**src/rtl/rect_pkg.sv**
```systemverilog
// Shared types and constants for the rectangle rasteriser and related plot-path blocks.
package rect_pkg;

  typedef enum logic {
    IDLE = 1'b0,
    EMIT = 1'b1
  } rect_state_t;

  localparam logic MODE_FILL    = 1'b0;
  localparam logic MODE_OUTLINE = 1'b1;

endpackage

```
**src/rtl/rect_corner_norm.sv**
```systemverilog
// Combinational corner normalisation: sorts two corners into min/max x and y bounds.
module rect_corner_norm #(
  parameter int COORD_W = 16
) (
  input  logic [COORD_W-1:0] x0,
  input  logic [COORD_W-1:0] y0,
  input  logic [COORD_W-1:0] x1,
  input  logic [COORD_W-1:0] y1,
  output logic [COORD_W-1:0] xmin,
  output logic [COORD_W-1:0] xmax,
  output logic [COORD_W-1:0] ymin,
  output logic [COORD_W-1:0] ymax
);

  assign xmin = (x0 < x1) ? x0 : x1;
  assign xmax = (x0 < x1) ? x1 : x0;
  assign ymin = (y0 < y1) ? y0 : y1;
  assign ymax = (y0 < y1) ? y1 : y0;

endmodule

```
**src/rtl/rect_raster.sv**
```systemverilog
// Rectangle rasteriser: walks a normalised rectangle in row-major order, emitting
// one pixel per cycle (filled or outline) over a valid/ready stream.
module rect_raster
  import rect_pkg::*;
#(
  parameter int COORD_W = 16
) (
  input  logic               clock,
  input  logic               reset,
  input  logic               cmd_valid,
  output logic               cmd_ready,
  input  logic [COORD_W-1:0] cmd_x0,
  input  logic [COORD_W-1:0] cmd_y0,
  input  logic [COORD_W-1:0] cmd_x1,
  input  logic [COORD_W-1:0] cmd_y1,
  input  logic               cmd_outline,
  output logic               pix_valid,
  input  logic               pix_ready,
  output logic [COORD_W-1:0] pix_x,
  output logic [COORD_W-1:0] pix_y,
  output logic               pix_last,
  output logic               busy
);

  localparam logic [COORD_W-1:0] ONE = COORD_W'(1);

  rect_state_t        state_q, state_d;
  logic [COORD_W-1:0] x_q, x_d, y_q, y_d;
  logic [COORD_W-1:0] xmin_q, xmin_d, xmax_q, xmax_d;
  logic [COORD_W-1:0] ymin_q, ymin_d, ymax_q, ymax_d;
  logic               mode_q, mode_d;
  logic               valid_q, valid_d;
  logic               last_q, last_d;
  logic               busy_q, busy_d;

  logic [COORD_W-1:0] n_xmin, n_xmax, n_ymin, n_ymax;
  logic [COORD_W-1:0] x_adv, y_adv;

  rect_corner_norm #(.COORD_W(COORD_W)) u_norm (
    .x0   (cmd_x0),
    .y0   (cmd_y0),
    .x1   (cmd_x1),
    .y1   (cmd_y1),
    .xmin (n_xmin),
    .xmax (n_xmax),
    .ymin (n_ymin),
    .ymax (n_ymax)
  );

  // Next coordinate after a transfer; compared against the max before incrementing
  // so a rectangle touching 2^COORD_W-1 never wraps.
  always_comb begin
    x_adv = x_q + ONE;
    y_adv = y_q;
    if (x_q == xmax_q) begin
      x_adv = xmin_q;
      y_adv = y_q + ONE;
    end else if (mode_q == MODE_OUTLINE && y_q != ymin_q && y_q != ymax_q
                 && x_q == xmin_q) begin
      x_adv = xmax_q;
    end
  end

  // NOTE: every signal written here gets a default first, so no path leaves one
  // unassigned and no latch is inferred.
  always_comb begin
    state_d = state_q;
    x_d     = x_q;
    y_d     = y_q;
    xmin_d  = xmin_q;
    xmax_d  = xmax_q;
    ymin_d  = ymin_q;
    ymax_d  = ymax_q;
    mode_d  = mode_q;
    valid_d = valid_q;
    last_d  = last_q;
    busy_d  = busy_q;
    case (state_q)
      IDLE: begin
        if (cmd_valid) begin
          state_d = EMIT;
          xmin_d  = n_xmin;
          xmax_d  = n_xmax;
          ymin_d  = n_ymin;
          ymax_d  = n_ymax;
          mode_d  = cmd_outline;
          x_d     = n_xmin;
          y_d     = n_ymin;
          valid_d = 1'b1;
          busy_d  = 1'b1;
          last_d  = (n_xmin == n_xmax) && (n_ymin == n_ymax);
        end
      end
      EMIT: begin
        if (pix_ready) begin
          if (last_q) begin
            state_d = IDLE;
            valid_d = 1'b0;
            busy_d  = 1'b0;
            last_d  = 1'b0;
          end else begin
            x_d    = x_adv;
            y_d    = y_adv;
            last_d = (x_adv == xmax_q) && (y_adv == ymax_q);
          end
        end
      end
      default: state_d = IDLE;
    endcase
  end

  // NOTE: sequential state uses non-blocking assignments only, so every flop
  // samples the values from before this edge.
  always_ff @(posedge clock) begin
    if (reset) begin
      state_q <= IDLE;
      x_q     <= '0;
      y_q     <= '0;
      xmin_q  <= '0;
      xmax_q  <= '0;
      ymin_q  <= '0;
      ymax_q  <= '0;
      mode_q  <= MODE_FILL;
      valid_q <= 1'b0;
      last_q  <= 1'b0;
      busy_q  <= 1'b0;
    end else begin
      state_q <= state_d;
      x_q     <= x_d;
      y_q     <= y_d;
      xmin_q  <= xmin_d;
      xmax_q  <= xmax_d;
      ymin_q  <= ymin_d;
      ymax_q  <= ymax_d;
      mode_q  <= mode_d;
      valid_q <= valid_d;
      last_q  <= last_d;
      busy_q  <= busy_d;
    end
  end

  // Ready is held low while reset is asserted and never looks at pix_ready.
  assign cmd_ready = (state_q == IDLE) && !reset;
  assign pix_valid = valid_q;
  assign pix_x     = x_q;
  assign pix_y     = y_q;
  assign pix_last  = last_q;
  assign busy      = busy_q;

endmodule

```
**config.mk**
```make
export PLATFORM = asap7
export DESIGN_NAME = rect_raster
export DESIGN_NICKNAME = d
export VERILOG_FILES = /design/src/rtl/rect_pkg.sv /design/src/rtl/rect_corner_norm.sv /design/src/rtl/rect_raster.sv
export SDC_FILE = /design/constraint.sdc
export NUM_CORES = 1
export LEC_CHECK = 0
export CORE_UTILIZATION = 50
export CORNER = BC
export CTS_CLUSTER_SIZE = 12
export DETAILED_ROUTE_END_ITERATION = 10
export DONT_BUFFER_PORTS = 1
export PLACE_DENSITY = 0.71
export SYNTH_ARGS = -nofsm -noshare
export SYNTH_HDL_FRONTEND = slang
export SYNTH_SLANG_ARGS = --single-unit
export TNS_END_PERCENT = 100
```
**constraint.sdc**
```tcl
# times in ps, capacitances in fF
create_clock -name clock -period 610 [get_ports clock]
set_clock_uncertainty 15 [all_clocks]
set_input_delay 0 -clock clock [delete_from_list [all_inputs] [get_ports clock]]
set_output_delay 0 -clock clock [all_outputs]
set_load 3 [all_outputs]
```
==> qor.csv, run 1 <==
stage,metric,value,unit
layout,nFillCells,1235,
synth,ys.flop_type,DFFHQNx1,
power,power.leakage,0.09662,uW
timing,fin_crit_sh,0.7397,
synth,syn_inst,1067,
clocking,path_clk_slew,27,ps
drt,drc,0,
synth,synth_cell_type_count,40,
place,io_buffers,0,
synth,synth_comb_area_leader,compound AO/OA/AOI/OAI gates,
synth,syn-cell-area,129.4,um2
flow_run,drv_cap,0,
synth,synthAdderAreaFrac,0.007098,
timing,slew_violations,0,
grt,grtUsageTotal,0.1258,
drt,drt_iter0_markers,271,
outcome,status,finished with violations,
power,power_density,6018,nW/um2
critical_path,crit_arrival,480,ps
critical_path,end_kind,register,
clocking,cts_tree,built,
critical_path,crit_required,639,ps
drt,ant_nets,0,
critical_path,cp-start-kind,register,
clocking,cts_root_buffer,BUFx4,
critical_path,worstPathMaxFanout,26,
grt,grt_pass1_wl,5237,um
layout,syn_to_final_growth,17.80,%
timing,setup_tns,0,ps
grt,grt_pass1_vias,9547,
clocking,cts_htree_levels,3,
synth,ys_async_sr_fraction,0,
worst_hold_path,hold_path_class,input port to register,
timing,fmax,2.216,GHz
synth,ys_seq_elements,100,
timing,relSlewSlack,0.2279,
clocking,insertion_delay,54,ps
critical_path,worstSetupPathType,register to register,
layout,multi_input_area,88.82,um2
grt,gr-total-overflow,0,
synth,yosysWarnings,1,
timing,worst_slew_pin_slew,247.1,ps
layout,regArea,29.16,um2
layout,layout_commonest_cell,BUFx2,
timing,rsz0062_at_grt,no,
layout,utilization,0.5967,
drt,vias,11620,
timing,fin_ws,158.8,ps
place,globalplace.congestion,0.5797,
synth,synth_compound_area_frac,0.3326,
layout,insertedDiodeCount,0,
synth,synthSimpleGateAreaFrac,0.2173,
die,start_util,0.5065,
synth,syn_area_per_cell,0.1213,um2
outcome,violations,hold timing,
place,dp.cells,1101,
clocking,cts_buffers,9,
die,dieHeight,18.09,um
timing,fin_crit,451.2,ps
synth,yosys.area_share.xor_xnor,0.1289,
layout,nNetsFinal,1386,
timing,hold_viol,3,
timing,holdWs,-0.1596,ps
die,die_area,327.2,um2
layout,drive_gt1_frac,0.5227,
place,placed_area,126.3,um2
layout,most-common-layout-cells,"BUFx2 (323), OA211x2 (106), NAND2x1 (102)",
layout,instances_no_fill,1440,
synth,ys_seq_area_frac,0.2253,
layout,fin_area,152.4,um2
drt,drt_wl_total,3686,um
power,irDropWorstVdd,1.802,mV
drt,dr.pass1.iters,4,
place,dp_hpwl,2435,um
die,num_rows,59,
drt,vias_per_cell,8.067,
place,preCtsSetupSlack,190.5,ps
synth,syn_nets,1136,
die,core-area,255.5,um2
die,boundaryPins,105,
critical_path,ff2ff_path_depth,11,
worst_hold_path,hold_path_depth,7,
die,die_w,18.09,um
clocking,max-clock-path-buffers,2,
clocking,post_cts_resize_count,0,
drt,wl_per_cell,2.560,um
timing,setup_violations,0,
clocking,cts_sinks,100,
grt,grt_max_degree,58,
-- kinds of logic (layout without fill, tap and decap cells) --
kind of cell / count (synthesis) / count (layout)
DFF: 100 / 100
buffers and inverters: 187 / 442
adders and majority gates: 7 / 7
AOI/OAI and AO/OA: 359 / 359
and+or+nand+nor: 310 / 310
xor gates and xnor gates: 104 / 104
-- state kept, by name, indices dropped and copies added (netlist names), 16 cells and up --
signal,count
xmin_q,16
xmax_q,16
pix_y,16
ymin_q,16
ymax_q,16
pix_x,16
-- synthesized netlist by cell type, drive strengths merged (9+ instances only) --
library cell,n,area share
OR4,21,0.017
DFFHQN,100,0.23
AO221,18,0.020
OR2,12,0.0081
AOI211,38,0.051
OA21,45,0.035
NAND2,103,0.070
AOI22,9,0.010
XOR2,35,0.043
XNOR2,69,0.086
OR3,33,0.022
AO22,10,0.010
AOI21,16,0.014
AND4,15,0.012
INV,98,0.033
AND2,59,0.040
NOR2,26,0.018
AO21,83,0.056
OA211,106,0.096
OAI21,17,0.015
AND3,28,0.019
BUF,89,0.056
-- worst paths after layout --
kind / start / end / slack (ps)
max: pix_x[7]$_SDFFE_PP0P_ / pix_last$_SDFFE_PP0P_ / 159
min: cmd_y0[2] / ymax_q[2]$_SDFFE_PP0P_ / -0.2
max reg2reg: pix_x[7]$_SDFFE_PP0P_ / pix_last$_SDFFE_PP0P_ / 159
min reg2reg: ymin_q[6]$_SDFFE_PP0P_ / ymin_q[6]$_SDFFE_PP0P_ / 36
-- critical path, cell delays in order (launching register included) --
cell and delay [ps]:
DFFHQNx1 62, XOR2x2 27, OR4x1 30, NOR2x1 50, NAND2x1 77, OR3x1 43
AO221x1 24, OR4x1 26, OR5x1 32, OA21x2 18, AOI211x1 10, BUFx2 19
-- final cells by class --
cell class / count / share of cell area
clock buffer: 13 / 0.01329
multi-input combinational: 780 / 0.5826
inverter: 98 / 0.02812
sequential: 100 / 0.1913
tap: 118 / 0.02257
timing repair buffer: 328 / 0.1585
clock inverter: 3 / 0.003634
-- metrics by stage --
step                hold WS (ps)  power [uW]
floorplan                 -3.924       629.0
global placement          -13.03       651.4
detailed placement        -12.89       653.8
CTS                       -40.95       888.1
global route             0.06612       935.7
finish                   -0.1596       917.4
-- repair_timing --
action,in CTS,in global routing
hold buffers,226,97
endpoints found under the setup margin,0,0
setup buffers,0,0
endpoints found under the hold margin,100,70
-- power breakdown --
group          total, uW  internal [uW]  leakage (uW)  switching, uW
Clock                190           91.9       0.00206           98.5
Sequential           323            279        0.0161           44.5
Combinational        404            230        0.0784            173
Total                917            601        0.0966            316
-- per-layer routing --
metal,GRT usage,routed length [um],up-vias
M7,0,0,-
M6,0,0,0
M5,0.02329,98,0
M4,0.04288,547,103
M3,0.2367,1711,1009
M2,0.3132,1328,6225
M1,-,-,4279
Power figures use the tool's default switching activity.
==> run 2, diff against run 1 <==
==> constraint.sdc (replaced) <==
# times in ps, capacitances in fF
create_clock -name clock -period 420 [get_ports clock]
set_clock_uncertainty 15 [all_clocks]
set_input_delay 0 -clock clock [delete_from_list [all_inputs] [get_ports clock]]
set_output_delay 0 -clock clock [all_outputs]
set_load 3 [all_outputs]
==> run 2 against run 1 <==
The flow still finishes with violations (hold timing). Core utilization up 0.67 points. Via count grew 0.77%. Sequential power is 46% higher. Largest power group unchanged. Fmax grew 18%. Routed wire length grew 0.65%. Flip-flop and latch count is the same. Total power up 46%. Global-route usage grew 0.088 points. Register-to-register slack worse by 120 ps. Combinational power grew 46%. Non-clock buffer count increased by 13.
==> qor.csv, run 2 (synthesis results as in run 1) <==
stage,metric,value,unit
grt,grtUsageTotal,0.1267,
timing,relSlewSlack,0.4376,
drt,dr.pass1.iters,5,
place,globalplace.congestion,0.6041,
critical_path,cp-start-kind,register,
worst_hold_path,hold_path_class,input port to register,
die,boundaryPins,105,
flow_run,drv_cap,0,
power,irDropWorstVdd,2.731,mV
drt,drt_iter0_markers,323,
critical_path,rrSetupSlack,38,ps
layout,syn_to_final_growth,19.12,%
place,io_buffers,0,
drt,top_layer_used,M5,
grt,gr-total-overflow,0,
clocking,cts_htree_levels,3,
critical_path,ff2ff_path_depth,12,
die,die_w,18.09,um
critical_path,reg2reg_from,pix_x[4]$_SDFFE_PP0P_,
grt,grt_max_degree,48,
clocking,post_cts_resize_count,0,
layout,most-common-layout-cells,"BUFx2 (321), OA211x2 (106), NAND2x1 (102)",
clocking,insertion_delay,53,ps
clocking,cts_tree,built,
clocking,cts_root_buffer,BUFx4,
critical_path,crit_required,449,ps
clocking,max-clock-path-buffers,2,
layout,layout_commonest_cell,BUFx2,
timing,fin_crit_sh,0.9094,
die,start_util,0.5065,
timing,fin_crit,381.9,ps
drt,vias_per_cell,8.056,
drt,vias,11710,
critical_path,worstPathMaxFanout,7,
die,num_rows,59,
timing,slew_violations,0,
grt,grt_pass1_vias,9790,
die,core-area,255.5,um2
outcome,status,finished with violations,
timing,fmax,2.618,GHz
timing,setup_tns,0,ps
drt,wl_per_cell,2.553,um
drt,wl_m2,1362,um
timing,hold_viol,3,
drt,m4WireLength,542,um
drt,ant_nets,0,
layout,drive_gt1_frac,0.5273,
drt,drc,0,
timing,rsz0062_at_grt,no,
critical_path,crit_arrival,411,ps
clocking,cts_buffers,9,
critical_path,critPathLaunch,pix_x[4]$_SDFFE_PP0P_,
power,power_density,8713,nW/um2
layout,nNetsFinal,1399,
layout,insertedDiodeCount,0,
outcome,violations,hold timing,
clocking,path_clk_slew,27,ps
drt,drt_wl_total,3710,um
place,dp_hpwl,2516,um
timing,worst_slew_pin_slew,180.0,ps
critical_path,rr_endpoint,pix_last$_SDFFE_PP0P_,
layout,nFillCells,1195,
power,power.leakage,0.09836,uW
power,power,1343,uW
die,die_area,327.2,um2
critical_path,end_kind,register,
drt,m3_length,1701,um
clocking,cts_sinks,100,
grt,grt_pass1_wl,5279,um
timing,holdWs,-1.006,ps
timing,setup_violations,0,
critical_path,cp-endpoint,pix_last$_SDFFE_PP0P_,
die,dieHeight,18.09,um
critical_path,worstSetupPathType,register to register,
[run 2: routing by layer]
layer  vias up  GRT usage
M5           0    0.02391
M7           -          0
M3        1035     0.2303
M1        4305          -
M6           0          0
M2        6276     0.3181
M4          90    0.05046
[run 2: power breakdown]
group / internal (uW) / switching (uW) / leakage, uW / total (uW)
Sequential: 405 / 65.4 / 0.0161 / 471
Clock: 141 / 143 / 0.00215 / 284
Combinational: 336 / 252 / 0.0801 / 588
Total: 882 / 461 / 0.0984 / 1340
[run 2: worst min-delay path by stage]
stage / startpoint / end / slack [ps] / cells past startpoint
after CTS: cmd_y1[9] / ymin_q[9]$_SDFFE_PP0P_ / -39 / 2
after global placement: reset / ymax_q[0]$_SDFFE_PP0P_ / -13 / 1
final: cmd_x1[8] / xmax_q[8]$_SDFFE_PP0P_ / -1 / 7
after global routing: cmd_y1[2] / ymax_q[2]$_SDFFE_PP0P_ / 0.1 / 7
after floorplan: cmd_outline / mode_q$_SDFFE_PP0P_ / -4 / 1
after detailed placement: reset / ymax_q[2]$_SDFFE_PP0P_ / -13 / 1
[run 2: critical path: stages (launching register included)]
cell and delay (ps):
DFFHQNx1 61, INVx1 32, AOI22x1 17, AND4x1 24, AND4x1 40, BUFx3 25
AO21x1 26, NOR3x1 17, OR5x1 32, OR5x1 33, OA21x2 18, AOI211x1 10
BUFx2 18
[run 2: layout make-up]
type	instances	area, um2	share of cell area
clock buffer	13	2.100	0.01362
clock inverter	3	0.7727	0.005013
multi-input combinational	780	88.82	0.5762
timing repair buffer	341	25.57	0.1659
sequential	100	29.16	0.1892
tap	118	3.441	0.02232
inverter	98	4.287	0.02781
[run 2: timing repair]
action | 4_1_cts | 5_1_grt
hold buffers | 228 | 92
hold endpoints to repair | 100 | 75
setup buffers | 0 | 0
[run 2: per-stage QoR]
stage | instance area [um2] | utilization | hold WS [ps] | instances | setup WS (ps)
after CTS | 147.4 | 0.5771 | -38.99 | 1361 | 44.96
after detailed placement | 128.0 | 0.5008 | -13.44 | 1117 | 63.53
after floorplan | 129.4 | - | -3.924 | 1067 | 99.81
after global placement | 127.6 | 0.4996 | -13.27 | 1116 | 67.87
after global routing | 154.2 | 0.6034 | 0.1443 | 1453 | 27.73
final | 154.2 | 0.6034 | -1.006 | 1453 | 38.05
==> run 3, diff against run 2 <==
--- a/config.mk
+++ b/config.mk
@@ -13,5 +13,7 @@
 export PLACE_DENSITY = 0.71
 export SYNTH_ARGS = -nofsm -noshare
 export SYNTH_HDL_FRONTEND = slang
+export SYNTH_HIERARCHICAL = 1
+export SYNTH_MINIMUM_KEEP_SIZE = 0
 export SYNTH_SLANG_ARGS = --single-unit
 export TNS_END_PERCENT = 100
==> run 3 against run 2 <==
The run now ends clean. Combinational power increased by 16%. Worst hold slack better by 2.0 ps. Clock power is 14% lower. Area after synthesis rose by 14%. Design area up 8.9%. Non-clock buffer count is 47 lower. Via count rose by 9.6%. Die area increased by 13%. Highest routed layer unchanged.
==> qor.csv, run 3 <==
stage,metric,value,unit
layout,utilization,0.5767,
critical_path,worstPathMaxFanout,10,
synth,synthAdderAreaFrac,0.004442,
die,num_rows,63,
timing,worst_slew_pin_slew,157.1,ps
layout,layout_commonest_cell,BUFx2,
drt,drt_wl_total,4056,um
timing,setup_tns,0,ps
die,die_area,368.1,um2
timing,fin_ws,41.79,ps
worst_hold_path,hold_path_class,input port to register,
critical_path,worstSetupPathType,register to register,
synth,synth_area_leaders,"DFFHQNx1 (20%), AND2x2 (11%), XNOR2x2 (9.4%)",
layout,regArea,29.16,um2
synth,synth_compound_area_frac,0.2951,
critical_path,end_kind,register,
drt,vias,12830,
die,start_util,0.5072,
timing,fin_crit,378.2,ps
clocking,cts_tree,built,
flow_run,drv_cap,0,
synth,ys_seq_elements,100,
die,dieHeight,19.19,um
place,io_buffers,0,
layout,insertedDiodeCount,0,
synth,synthSimpleGateAreaFrac,0.2729,
layout,fin_area,167.9,um2
timing,relSlewSlack,0.5092,
drt,wl_per_cell,2.583,um
place,preCtsSetupSlack,31.91,ps
critical_path,crit_arrival,409,ps
timing,fmax,2.644,GHz
synth,yosysTopAreaCellShare,0.1974,
timing,fin_crit_sh,0.9005,
clocking,cts_buffers,9,
grt,grt_max_degree,86,
clocking,cts_htree_levels,3,
place,globalplace.congestion,0.6399,
critical_path,cp-start-kind,register,
layout,multi_input_area,106.0,um2
place,dp_hpwl,2848,um
timing,hold_viol,0,
clocking,max-clock-path-buffers,2,
drt,drc,0,
clocking,cts_root_buffer,BUFx4,
grt,grt_pass1_wl,6100,um
drt,ant_nets,0,
grt,gr-total-overflow,0,
layout,nFillCells,1563,
synth,synth_top_cell_by_area,DFFHQNx1,
synth,ys_async_sr_fraction,0,
synth,syn_inst,1232,
drt,dr.pass1.iters,6,
synth,synth_top_cells_by_count,"AND2x2 (182), INVx1 (110), OA211x2 (106)",
power,irDropWorstVdd,2.835,mV
timing,slew_violations,0,
synth,yosysMostFrequentCell,AND2x2,
grt,grt_pass1_vias,11290,
layout,syn_to_final_growth,13.70,%
synth,synth_cell_type_count,45,
timing,setup_violations,0,
synth,ys_seq_area_frac,0.1974,
clocking,cts_sinks,100,
layout,drive_gt1_frac,0.5831,
clocking,path_clk_slew,25,ps
synth,yosys.area_share.xor_xnor,0.1452,
die,die_w,19.19,um
drt,m4WireLength,533,um
drt,wl_m2,1556,um
die,boundaryPins,105,
drt,vias_per_cell,8.173,
drt,drt_iter0_markers,571,
synth,syn_nets,1301,
power,power_density,8275,nW/um2
layout,nNetsFinal,1508,
synth,ys.flop_type,DFFHQNx1,
drt,m3_length,1835,um
critical_path,crit_required,451,ps
clocking,insertion_delay,54,ps
die,core-area,291.2,um2
timing,rsz0062_at_grt,no,
layout,most-common-layout-cells,"BUFx2 (264), AND2x2 (182), INVx1 (110)",
power,power.leakage,0.1115,uW
synth,synth_comb_area_leader,compound AO/OA/AOI/OAI gates,
synth,syn-cell-area,147.7,um2
grt,grtUsageTotal,0.1310,
place,placed_area,146.5,um2
synth,yosysWarnings,33,
clocking,post_cts_resize_count,0,
synth,syn_area_per_cell,0.1199,um2
outcome,status,finished clean,
[run 3: cell types whose count changed after synthesis, sizes merged, moves of 14 or more]
cell    before  now
NAND2      103   88
AO221       18   72
OR2         12   26
OA21        45   30
AND2        59  184
XNOR2       69   95
AOI211      38   14
AO21        83   51
AND3        28   47
[run 3: logic make-up after synthesis]
group,after synthesis
compound gates,345
xor+xnor,133
fa+ha+maj,5
buf+inv,208
flops,100
simple gates,441
[run 3: layout make-up]
type	instances	share of cell area
well taps	126	0.02188
clock inverters	6	0.005036
multi-input cells	924	0.6314
inverters	110	0.02865
flip-flops and latches	100	0.1736
clock buffers	10	0.008074
repair buffers	294	0.1313
[run 3: layer usage]
metal	part of all wire	track usage	up-vias
M1	-	-	4758
M2	0.38	0.3182	6941
M3	0.45	0.2480	1023
M4	0.13	0.04047	109
M5	0.032	0.03361	0
M6	0	0	0
M7	0	0	-
[run 3: repair_timing]
| action | 4_1_cts | 5_1_grt |
|---|---|---|
| hold buffers | 260 | 4 |
| setup buffers | 0 | 0 |
| hold endpoints to repair | 91 | 4 |
[run 3: worst paths after layout]
check	from	end	slack, ps	cells past startpoint
worst min-delay path	cmd_y0[6]	ymax_q[6]$_SDFFE_PP0P_	0.9	5
worst max-delay path	pix_x[5]$_SDFFE_PP0P_	pix_last$_SDFFE_PP0P_	42	10
worst max register to register	pix_x[5]$_SDFFE_PP0P_	pix_last$_SDFFE_PP0P_	42	10
worst min register to register	ymin_q[2]$_SDFFE_PP0P_	ymin_q[2]$_SDFFE_PP0P_	44	2
[run 3: metrics by stage]
step,power (uW),hold slack (ps),cells
final,1390,0.9499,1570
after global routing,1422,0.002255,1570
after CTS,1379,0.3692,1566
after detailed placement,1062,-16.24,1290
after global placement,1060,-16.83,1290
after floorplan,1009,-3.924,1232
[run 3: where the power goes]
part | switching, uW | internal, uW | total (uW)
logic | 287 | 394 | 681
registers | 58.7 | 406 | 464
clock network | 148 | 96.1 | 245
[run 3: worst max-delay path: stages, from the launching register on]
cell and delay (ps):
DFFHQNx1 61, XNOR2x2 28, AND4x1 22, AND5x2 35, NAND2x1 28, OR4x1 50, NOR2x1 26, XOR2x2 32
AND4x1 22, AND5x1 32, AO21x1 15
